===== src/rtl/fifo_interleave_n.sv =====
// fifo_interleave_n: NBANKS round-robin FIFO banks behind one enq/deq port pair.
// Enqueues and dequeues rotate through the banks in the same order, so the
// global FIFO order is preserved while each bank only sees every NBANKS-th item.
module fifo_interleave_n #(
  parameter  int unsigned WIDTH  = 704,
  parameter  int unsigned NBANKS = 2,
  parameter  int unsigned DEPTH  = 1,
  localparam int unsigned CW     = $clog2(NBANKS*DEPTH+1)
) (
  input  logic             CLK,
  input  logic             RST,
  input  logic             enq__ENA,
  input  logic [WIDTH-1:0] enq_v,
  output logic             enq__RDY,
  input  logic             deq__ENA,
  output logic             deq__RDY,
  output logic [WIDTH-1:0] first,
  output logic             first__RDY,
  input  logic             flush,
  output logic [CW-1:0]    count
);

  // Selector / pointer widths; arrays are padded to a power of two so every
  // index expression is exactly as wide as the array it addresses.
  localparam int unsigned SW  = (NBANKS > 1) ? $clog2(NBANKS) : 1;
  localparam int unsigned PW  = (DEPTH > 1) ? $clog2(DEPTH) : 1;
  localparam int unsigned OW  = $clog2(DEPTH+1);
  localparam int unsigned NB2 = 1 << SW;
  localparam int unsigned MD  = 1 << PW;

  logic [WIDTH-1:0] mem  [NB2][MD];
  logic [PW-1:0]    head [NB2];
  logic [PW-1:0]    tail [NB2];
  logic [OW-1:0]    occ  [NB2];
  logic [SW-1:0]    wr_sel;
  logic [SW-1:0]    rd_sel;

  logic enq_fire;
  logic deq_fire;

  // Handshake and head-of-queue view, derived only from registered state.
  assign enq__RDY   = !RST && (occ[wr_sel] != OW'(DEPTH));
  assign deq__RDY   = !RST && (occ[rd_sel] != OW'(0));
  assign first__RDY = deq__RDY;
  assign first      = deq__RDY ? mem[rd_sel][head[rd_sel]] : '0;

  assign enq_fire = enq__ENA && enq__RDY;
  assign deq_fire = deq__ENA && deq__RDY;

  // Payload storage; contents are never cleared, visibility is gated by occupancy.
  always_ff @(posedge CLK) begin
    if (enq_fire && !flush) begin
      mem[wr_sel][tail[wr_sel]] <= enq_v;
    end
  end

  // Bank selectors, per-bank pointers/occupancy and the global count.
  always_ff @(posedge CLK) begin
    if (RST || flush) begin
      wr_sel <= '0;
      rd_sel <= '0;
      count  <= '0;
      for (int b = 0; b < NB2; b++) begin
        head[b] <= '0;
        tail[b] <= '0;
        occ[b]  <= '0;
      end
    end else begin
      if (enq_fire) begin
        tail[wr_sel] <= (tail[wr_sel] == PW'(DEPTH-1)) ? '0 : tail[wr_sel] + PW'(1);
        wr_sel       <= (wr_sel == SW'(NBANKS-1)) ? '0 : wr_sel + SW'(1);
      end
      if (deq_fire) begin
        head[rd_sel] <= (head[rd_sel] == PW'(DEPTH-1)) ? '0 : head[rd_sel] + PW'(1);
        rd_sel       <= (rd_sel == SW'(NBANKS-1)) ? '0 : rd_sel + SW'(1);
      end
      for (int b = 0; b < NB2; b++) begin
        if ((enq_fire && (wr_sel == SW'(b))) && !(deq_fire && (rd_sel == SW'(b)))) begin
          occ[b] <= occ[b] + OW'(1);
        end else if (!(enq_fire && (wr_sel == SW'(b))) && (deq_fire && (rd_sel == SW'(b)))) begin
          occ[b] <= occ[b] - OW'(1);
        end
      end
      if (enq_fire && !deq_fire) begin
        count <= count + CW'(1);
      end else if (!enq_fire && deq_fire) begin
        count <= count - CW'(1);
      end
    end
  end

endmodule

===== config.mk =====
export PLATFORM = asap7
export DESIGN_NAME = fifo_interleave_n
export DESIGN_NICKNAME = d
export VERILOG_FILES = /design/src/rtl/fifo_interleave_n.sv
export SDC_FILE = /design/constraint.sdc
export NUM_CORES = 1
export LEC_CHECK = 0
export BUFFER_PORTS_ARGS = -buffer_cell BUFx4_ASAP7_75t_R
export CORE_AREA = 0.5 0.5 48.2 48.4
export CORNER = TC
export DETAILED_ROUTE_END_ITERATION = 10
export DIE_AREA = 0 0 48.7 48.9
export PLACE_DENSITY_LB_ADDON = 0.12
export SLEW_MARGIN = 0
export SYNTH_ARGS = -nofsm -noshare
export SYNTH_HDL_FRONTEND = slang
export SYNTH_SLANG_ARGS = --single-unit
export TNS_END_PERCENT = 20

===== constraint.sdc =====
# times in ps, capacitances in fF
create_clock -name CLK -period 916 [get_ports CLK]
set_input_delay 229 -clock CLK [delete_from_list [all_inputs] [get_ports CLK]]
set_output_delay 229 -clock CLK [all_outputs]
set_load 0.5 [all_outputs]

==> metrics.md, run 1 <==
| Metric | Value |
|---|---|
| Status | `finished clean` |
| Worst r2r path cells | `8` |
| Max Slew Vio Count | `0` |
| Row count | `177` |
| Critical Path Fanout Max | `83` |
| Post-synth cell types | `20` |
| Total congestion overflow | `0` |
| Final std cells w/o fill | `8485` |
| WP data required | `687 ps` |
| Avg Cell Area, Syn | `0.129 sq um` |
| Area share of the largest cell type after synthesis | `0.460` |
| Setup Crit Path Kind | `in2out` |
| Top cells by count, synth | `1416 x DFFHQNx1, 1409 x NOR2x1, 1407 x AO21x1, 713 x INVx1, 708 x NAND2x1` |
| Vias in the first global route | `55.9k` |
| Crit start category | `primary input` |
| Pin count of the biggest net entering global routing | `191` |
| Placed Cells | `8340` |
| Drt pass-1 iters | `5` |
| Post_cts resized | `0` |
| YS warnings | `2` |
| Ports | `1418` |
| CTS Hold Bufs | `0` |
| Storage cell area | `413 sq um` |
| Vias per cell | `7.32` |
| Unrepaired setup endpoints after global routing | `no` |
| Dpl ws | `141 ps` |
| CTS root buffer | `BUFx16f` |
| Die height | `48.9 um` |
| Arr. time, crit path | `582 ps` |
| Peak VDD IR | `0.00234 V` |
| Worst-case clock buffer depth | `3` |
| Clock insertion delay at the later pin of the skew report | `102 ps` |
| CTS tree | `done` |
| R2R Path End | `mem[0][1342]$_DFFE_PP_` |
| Worst-margin pin slew | `290 ps` |
| Post-CTS Setup Repair Bufs | `0` |
| Wl on M2 | `9.29 mm` |
| Synth Instances | `6938` |
| Slew headroom | `0.0931` |
| Antenna Cells | `0` |
| DR vias | `62.1k` |
| Iteration-0 DRC Markers | `1593` |
| Hold Crit Class | `reg2reg` |
| Overall global routing resource usage | `0.126` |
| DP HPWL | `19.4 mm` |
| Initial core utilization | `0.394` |
| Asr flop ratio synth | `0` |
| Hold WS | `70.1 ps` |
| Power Dens Cells | `5490 nW/um^2` |
| Most frequent cell after synthesis | `DFFHQNx1` |
| Core Footprint | `2280 sq um` |
| Seq/Total Area, Yosys | `0.460` |
| DIE AREA | `2380 sq um` |
| Reg-to-Reg Start | `occ[0]$_SDFFCE_PN0P_` |
| Worst-path clk slew | `17 ps` |
| Fin Setup TNS | `0 ps` |
| M3 Wirelength | `10.3 mm` |
| Tmin final | `811 ps` |
| Yosys reg bits | `1416` |
| Nets | `8690` |
| Syn nets | `7647` |
| Final Routed Wirelength | `25.9 mm` |
| Number of routed nets with antenna violations | `0` |
| Total CTS buffers | `80` |
| Total clock sinks | `1416` |
| Drt drc | `0` |
| Layout area overhead | `17.7%` |
| Synth area leaders | `DFFHQNx1 46%, NOR2x1 14%, AO21x1 14%` |
| CP startpoint | `RST` |
| DR WL M4 | `3.91 mm` |
| Final hold viol count | `0` |
| Leak | `1020 nW` |
| Placed inst area | `1010 sq um` |
| Max Clock Skew | `13.3 ps` |
| Die W | `48.7 um` |
| DR WL/cell | `3.06 um` |
| Final setup viols | `0` |
| Htree depth | `3` |
| Top_reg_cell synth | `DFFHQNx1` |
| Fmax | `1230 MHz` |
| Final Instance Area | `1060 sq um` |
| Largest area contributor in the netlist | `DFFHQNx1` |
| Crit. End Element | `primary output` |
| Fin crit share | `0.885` |
| Max-cap violations | `0` |
| PortBufs | `1417` |
| Layout cell share with drive strength beyond 1 | `0.296` |
| Critical Path End | `first[203]` |
| Register-to-register setup slack | `409 ps` |
| Setup WS post-layout | `105 ps` |
| First-pass GRT wire length | `36.1 mm` |
| Multi-input gate area | `394 sq um` |
| Final RePlAce weighted congestion | `0.607` |
| FILL cells | `11.5k` |
| Synthesized area | `897 sq um` |
[cell usage in the layout (no fill, tap or decap), types with 9 or more instances in the layout]
cell / count
INVx1: 712
NAND2x1: 708
BUFx3: 48
BUFx24: 85
BUFx6f: 27
BUFx16f: 9
BUFx10: 28
BUFx2: 10
BUFx4: 1417
BUFx4f: 12
OA211x2: 705
AO21x1: 1407
DFFHQNx1: 1415
NOR2x1: 1409
[power by group]
group	leakage, nW	total (mW)	switching [mW]	internal [mW]
logic	628	1.07	0.413	0.652
clock network	72.1	1.75	0.686	1.06
registers	322	2.98	0.362	2.62
total	1020	5.79	1.46	4.33
[worst max-delay path, cell delays in order]
cell and delay (ps):
BUFx4 22, INVx1 14, OA211x2 81, BUFx6f 49
OA211x2 89, BUFx4 29
[how the worst min path moves through the flow]
stage                     cells past startpoint                   start                endpoint
after floorplan                               2  mem[0][1323]$_DFFE_PP_  mem[0][1323]$_DFFE_PP_
final                                         2  mem[0][1323]$_DFFE_PP_  mem[0][1323]$_DFFE_PP_
after global placement                        2  mem[0][1323]$_DFFE_PP_  mem[0][1323]$_DFFE_PP_
after global routing                          2  mem[0][1323]$_DFFE_PP_  mem[0][1323]$_DFFE_PP_
after CTS                                     2  mem[0][1323]$_DFFE_PP_  mem[0][1323]$_DFFE_PP_
after detailed placement                      2  mem[0][1323]$_DFFE_PP_  mem[0][1323]$_DFFE_PP_
[kinds of logic (layout without fill, tap and decap cells)]
| kind of cell | Yosys count | in the layout | synth area share |
|---|---|---|---|
| XOR/XNOR | 8 | 8 | 0.00143 |
| buffers and inverters | 1263 | 2367 | 0.100 |
| AND/OR/NAND/NOR | 2132 | 2132 | 0.208 |
| flip-flops | 1416 | 1416 | 0.460 |
| AO/OA/AOI/OAI | 2119 | 2119 | 0.230 |
[flip-flops by register name, summed over array words and instances (netlist names), named ones only]
signal	flops
occ	2
wr_sel	1
rd_sel	1
count	2
mem	1408
[routing by layer]
metal | GRT usage | up-vias | part of all wire
M1 | - | 24500 | -
M2 | 0.263 | 32900 | 0.36
M3 | 0.211 | 3696 | 0.40
M4 | 0.0845 | 1024 | 0.15
M5 | 0.0702 | 4 | 0.093
M6 | 0 | 0 | 0.00023
M7 | 0 | - | 0
[final cells by class]
type / count / area share
Clock buffer: 125 / 0.0408
Timing Repair Buffer: 1511 / 0.149
Multi-Input combinational cell: 4259 / 0.373
Sequential cell: 1416 / 0.391
Clock inverter: 18 / 0.00334
Inverter: 713 / 0.0296
Tap cell: 443 / 0.0122
[through the flow]
stage	util	total power, mW
floorplan	-	3.89
global placement	0.443	4.09
detailed placement	0.443	4.10
CTS	0.463	5.81
global route	0.464	5.95
finish	0.464	5.79
Power figures use the tool's default switching activity.
==> run 2: changes to the inputs <==
Settings changed: REMOVE_ABC_BUFFERS from default to 1.
==> run 2 against run 1 <==
Compared with the run above:
- first-iteration DRC count is 6.2% lower
- clock power is 5% lower
- count of clock-buffer cells in the layout is 2 lower
- worst setup slack worse by 5.1 ps
- global-route usage is 0.54 points lower
- via count is 0.94% lower
- sequential power hardly changed
- the run now ends with max-slew violations unresolved
- non-clock buffer count is 3 lower
- critical path depth stayed put
- combinational power hardly changed
- cell count is 0.11% lower
- largest power group unchanged
==> metrics.md, run 2 (synthesis gave the netlist of run 1 again) <==
| Metric | Value |
|---|---|
| Status | `complete, but fails checks` |
| Violated checks | `max-slew violations` |
| PortBufs | `1417` |
| DP HPWL | `18.5 mm` |
| Storage cell area | `413 sq um` |
| Clock Power Share | `0.290` |
| Wl on M2 | `9.04 mm` |
| Hold Crit Class | `reg2reg` |
| Comb pwr share | `0.187` |
| Drt pass-1 iters | `4` |
| Int Pwr | `4.27 mW` |
| Slew headroom | `-0.400` |
| M3 Wirelength | `9.76 mm` |
| Fmax | `1230 MHz` |
| Post_cts resized | `0` |
| Ports | `1418` |
| Total congestion overflow | `0` |
| DIE AREA | `2380 sq um` |
| Total CTS buffers | `79` |
| Final setup viols | `0` |
| Layout cell share with drive strength beyond 1 | `0.296` |
| Most frequent cells in the layout | `1417 x BUFx4, 1415 x DFFHQNx1, 1409 x NOR2x1` |
| Multi-input gate area | `394 sq um` |
| Worst-case clock buffer depth | `3` |
| Nets | `8686` |
| Vias per cell | `7.26` |
| Die W | `48.7 um` |
| Core Util, Final | `0.462` |
| DR WL/cell | `2.93 um` |
| Max Clock Skew | `9.99 ps` |
| Drt drc | `0` |
| CTS tree | `done` |
| Unrepaired setup endpoints after global routing | `no` |
| CTS root buffer | `BUFx16f` |
| Antenna Cells | `0` |
| Sequential Power Share | `0.522` |
| Max-cap violations | `0` |
| Power Dens Cells | `5430 nW/um^2` |
| Final Routed Wirelength | `24.9 mm` |
| Layout area overhead | `17.3%` |
| First-pass GRT wire length | `34.9 mm` |
| Leak | `1020 nW` |
| Clock insertion delay at the later pin of the skew report | `98 ps` |
| Iteration-0 DRC Markers | `1495` |
| Pin count of the biggest net entering global routing | `155` |
| DR vias | `61.5k` |
| Crit start category | `primary input` |
| Post-CTS Setup Repair Bufs | `0` |
| Setup Crit Path Kind | `in2out` |
| Vias in the first global route | `55.3k` |
| Initial core utilization | `0.394` |
| CTS Hold Bufs | `0` |
| Switching pwr | `1.44 mW` |
| Total power | `5.71 mW` |
| Row count | `177` |
| Crit. End Element | `primary output` |
| Htree depth | `3` |
| Fin Setup TNS | `0 ps` |
| FILL cells | `11.6k` |
| Placed Cells | `8336` |
| Die height | `48.9 um` |
| Tmin final | `816 ps` |
| Worst-path clk slew | `16 ps` |
| Final Instance Area | `1050 sq um` |
| Final RePlAce weighted congestion | `0.605` |
| Worst-margin pin slew | `448 ps` |
| Max Slew Vio Count | `192` |
| Largest register FFs | `1408` |
| Final std cells w/o fill | `8476` |
| Arr. time, crit path | `587 ps` |
| Number of routed nets with antenna violations | `0` |
| Peak VDD IR | `0.00231 V` |
| DR WL M4 | `3.69 mm` |
| Total clock sinks | `1416` |
| Switching share of power | `0.252` |
| Final hold viol count | `0` |
| Overall global routing resource usage | `0.120` |
| WP data required | `687 ps` |
| Critical Path Fanout Max | `121` |
| Commonest non-fill, non-tap cell in the layout | `BUFx4` |
| Core Footprint | `2280 sq um` |
| Fin crit share | `0.890` |
| Placed inst area | `1010 sq um` |
-- run 2: final timing paths --
kind / start / endpoint / slack [ps] / cells after the start
min: mem[0][1323]$_DFFE_PP_ / mem[0][1323]$_DFFE_PP_ / 68 / 2
min reg2reg: mem[0][1323]$_DFFE_PP_ / mem[0][1323]$_DFFE_PP_ / 68 / 2
max reg2reg: occ[1]$_DFFE_PP_ / mem[0][1000]$_DFFE_PP_ / 386 / 7
max: RST / first[368] / 100 / 6
-- run 2: final cells by class --
cell class	count	share of cell area
Timing Repair Buffer	1508	0.150
Multi-Input combinational cell	4259	0.375
Clock inverter	14	0.00172
Clock buffer	123	0.0389
Inverter	713	0.0297
Sequential cell	1416	0.393
Tap cell	443	0.0123
-- run 2: layer usage --
layer | vias up | part of all wire | track usage
M2 | 32500 | 0.36 | 0.255
M7 | - | 0 | 0
M3 | 3527 | 0.39 | 0.199
M6 | 0 | 0.00068 | 0
M5 | 12 | 0.094 | 0.0685
M1 | 24500 | - | -
M4 | 1032 | 0.15 | 0.0794
-- run 2: per-stage QoR --
| step | worst slack (ps) | hold slack (ps) |
|---|---|---|
| after floorplan | -6366 | 65.8 |
| after global placement | 143 | 67.4 |
| after detailed placement | 146 | 67.3 |
| after CTS | 145 | 67.9 |
| after global routing | 103 | 69.9 |
| final | 100 | 68.1 |
-- run 2: critical path, stage by stage --
cell and delay [ps]:
BUFx4 22, INVx1 13, OA211x2 75, BUFx24 53, OA211x2 91, BUFx4 29
-- run 2: power by group through the flow --
stage                     Clock (mW)  Sequential (mW)  Combinational [mW]
after floorplan                    0             3.02                1.47
after global placement             0             3.04                1.06
after detailed placement           0             3.04                1.06
after CTS                       1.68             2.98                1.07
after global routing            1.73             3.00                1.13
final                           1.66             2.98                1.07
==> run 3: changes to the inputs <==
Settings changed: ABC_AREA from default to 1, CORE_AREA 0.5 0.5 48.2 48.4 to 0.5 0.5 48.5 48.7, DIE_AREA 0 0 48.7 48.9 to 0 0 49 49.2.
==> run 3 against run 2 <==
Compared with the run above:
- the flow still finishes with violations (max-slew violations)
- global-route usage decreased by 0.30 points
- largest cell class is now multi-input gates
- critical path type is now reg2out
- die area increased by 1.2%
- wire length down 2.2%
- sequential cell count did not move
- worst setup slack improved by 3.6 ps
- via count grew 3.3%
- critical path depth grew 1
- combinational power increased by 21%
- area after synthesis is 3.2% higher
- hold slack improved by 4.4 ps
- synthesized cell count grew 10%
- clock power rose by 5%
==> metrics.md, run 3 <==
| Metric | Value |
|---|---|
| Status | `complete, but fails checks` |
| Violated checks | `max-slew violations` |
| Top cells by count, synth | `2090 x AO21x1, 1416 x DFFHQNx1, 1416 x NOR2x1, 1409 x AND2x2, 720 x INVx1` |
| Nets | `9405` |
| Avg Cell Area, Syn | `0.121 sq um` |
| Slew headroom | `-0.0420` |
| Htree depth | `3` |
| Power Dens Cells | `5160 nW/um^2` |
| PortBufs | `1417` |
| Worst-path clk slew | `17 ps` |
| Clock insertion delay at the later pin of the skew report | `98 ps` |
| Seq/Total Area, Yosys | `0.446` |
| Crit start category | `flip-flop` |
| Most frequent cell after synthesis | `AO21x1` |
| Unrepaired setup endpoints after global routing | `no` |
| DR vias | `63.6k` |
| Post-CTS Setup Repair Bufs | `0` |
| Arr. time, crit path | `583 ps` |
| Total CTS buffers | `80` |
| Post-synthesis adder-cell area fraction | `0` |
| Compound-cell area share of the yosys netlist | `0.202` |
| Synthesized area | `925 sq um` |
| M3 Wirelength | `9.87 mm` |
| CTS tree | `done` |
| Switching pwr | `1.37 mW` |
| Layout area overhead | `18.6%` |
| Synth area leaders | `DFFHQNx1 45%, AO21x1 20%, NOR2x1 13%` |
| Final setup viols | `0` |
| Post-synth cell types | `24` |
| Iteration-0 DRC Markers | `1276` |
| Worst-case clock buffer depth | `3` |
| Sequential Power Share | `0.464` |
| CTS Hold Bufs | `0` |
| Synth Instances | `7661` |
| Die W | `49 um` |
| Layout cell share with drive strength beyond 1 | `0.353` |
| Area share of the largest cell type after synthesis | `0.446` |
| Clock Power Share | `0.307` |
| Final Routed Wirelength | `24.3 mm` |
| Vias per cell | `6.90` |
| Dpl ws | `143 ps` |
| Max-cap violations | `0` |
| Max Clock Skew | `9.89 ps` |
| Leak | `1110 nW` |
| DP HPWL | `17.9 mm` |
| Simple-gate share of the synthesized area | `0.270` |
| Yosys reg bits | `1416` |
| Post-synthesis xor/xnor area fraction | `0.000520` |
| WP data required | `687 ps` |
| DR WL M4 | `3.07 mm` |
| Largest family of logic cells by synthesized area | `simple AND/OR/NAND/NOR gates` |
| Pin count of the biggest net entering global routing | `141` |
| Die height | `49.2 um` |
| Final Instance Area | `1100 sq um` |
| Tmin final | `812 ps` |
| Antenna Cells | `0` |
| Total clock sinks | `1416` |
| Int Pwr | `4.29 mW` |
| Critical-path cell list | `INVx4 -> NAND2x1 -> NAND2x1 -> INVx4 -> BUFx6f -> AND2x2 -> BUFx4` |
| Setup Crit Path Kind | `reg2out` |
| Row count | `178` |
| Switching share of power | `0.243` |
| Multi-input gate area | `437 sq um` |
| Total congestion overflow | `0` |
| Commonest non-fill, non-tap cell in the layout | `AO21x1` |
| Setup WS post-layout | `104 ps` |
| CTS root buffer | `BUFx16f` |
| Top_reg_cell synth | `DFFHQNx1` |
| YS warnings | `2` |
| Final hold viol count | `0` |
| Drt pass-1 iters | `4` |
| Critical Path Fanout Max | `128` |
| DR WL/cell | `2.64 um` |
| Fin Setup TNS | `0 ps` |
| Max Slew Vio Count | `20` |
| Comb pwr share | `0.228` |
| Peak VDD IR | `0.00301 V` |
| Overall global routing resource usage | `0.117` |
| Slowest stage delay, CP | `73 ps` |
| Asr flop ratio synth | `0` |
| Largest area contributor in the netlist | `DFFHQNx1` |
| Fmax | `1230 MHz` |
| Most frequent cells in the layout | `2090 x AO21x1, 1417 x BUFx4, 1416 x NOR2x1, 1416 x DFFHQNx1, 1409 x AND2x2` |
| Storage cell area | `413 sq um` |
| Placed inst area | `1050 sq um` |
| Initial core utilization | `0.401` |
| DIE AREA | `2410 sq um` |
| Vias in the first global route | `58.3k` |
| FILL cells | `11.9k` |
| Final RePlAce weighted congestion | `0.586` |
| First-pass GRT wire length | `34.9 mm` |
| Worst-margin pin slew | `333 ps` |
| Number of routed nets with antenna violations | `0` |
| Fin crit share | `0.887` |
| Drt drc | `0` |
| Core Footprint | `2300 sq um` |
| CP max stage cell | `INVx4` |
| Crit. End Element | `primary output` |
| Ports | `1418` |
| Hold Crit Class | `reg2reg` |
| Post_cts resized | `0` |
| Wl on M2 | `9.25 mm` |
| Largest register FFs | `1408` |
-- run 3: cell types whose count changed in the layout (fill, tap and decap cells not counted), sizes merged, moves of 5 or more --
cell,delta
AND2,+1403
AO21,+705
OA211,-705
NAND2,-700
NOR2,+9
AOI21,+8
XNOR2,-7
OAI21,+6
INV,+5
-- run 3: path summary, 6_finish.rpt --
kind / end / cells after the start / startpoint / slack [ps]
max: first[154] / 7 / flip-flop / 104
min: flip-flop / 2 / rd_sel$_SDFFE_PP0P_ / 73
max reg2reg: mem[1][987]$_DFFE_PP_ / 7 / flip-flop / 431
min reg2reg: flip-flop / 2 / rd_sel$_SDFFE_PP0P_ / 73
-- run 3: cell type report --
| class | instances | area share |
|---|---|---|
| Sequential cell | 1416 | 0.376 |
| Timing Repair Buffer | 1501 | 0.142 |
| Clock buffer | 134 | 0.0403 |
| Tap cell | 446 | 0.0119 |
| Multi-Input combinational cell | 4977 | 0.399 |
| Clock inverter | 12 | 0.00150 |
| Inverter | 720 | 0.0288 |
-- run 3: power groups by stage --
stage	Combinational (mW)	Clock (mW)	Sequential (mW)
2_1_floorplan	1.40	0	2.68
3_5_place_dp	1.29	0	2.69
4_1_cts	1.30	1.76	2.64
5_1_grt	1.36	1.81	2.65
6_report	1.29	1.74	2.63
3_3_place_gp	1.28	0	2.69
-- run 3: cell families (layout without fill, tap and decap cells) --
family                    count (synthesis)  in the layout
xor gates and xnor gates                  3              3
DFF                                    1416           1416
AOI/OAI and AO/OA                      2128           2128
buffers and inverters                  1268           2367
and+or+nand+nor                        2846           2846
-- run 3: worst max-delay path: cells and delay by family, from the launching register on --
| family | cells | cell delay [ps] |
|---|---|---|
| buf+inv | 4 | 184 |
| flops | 1 | 66 |
| simple gates | 3 | 133 |
-- run 3: layer usage --
layer / vias up / part of all wire / GRT usage
M1: 26000 / - / -
M2: 33300 / 0.38 / 0.260
M3: 3208 / 0.41 / 0.201
M4: 1026 / 0.13 / 0.0622
M5: 14 / 0.087 / 0.0621
M6: 4 / 0.000082 / 0
M7: - / 0.00033 / 0
-- run 3: stage by stage --
stage	utilization	power [mW]	hold slack [ps]	std cells
4_1_cts	0.476	5.69	73.0	9205
2_1_floorplan	-	4.08	70.5	7113
5_1_grt	0.476	5.82	73.6	9206
3_3_place_gp	0.456	3.97	72.3	9059
6_report	0.476	5.67	72.5	9206
3_5_place_dp	0.456	3.98	73.4	9059
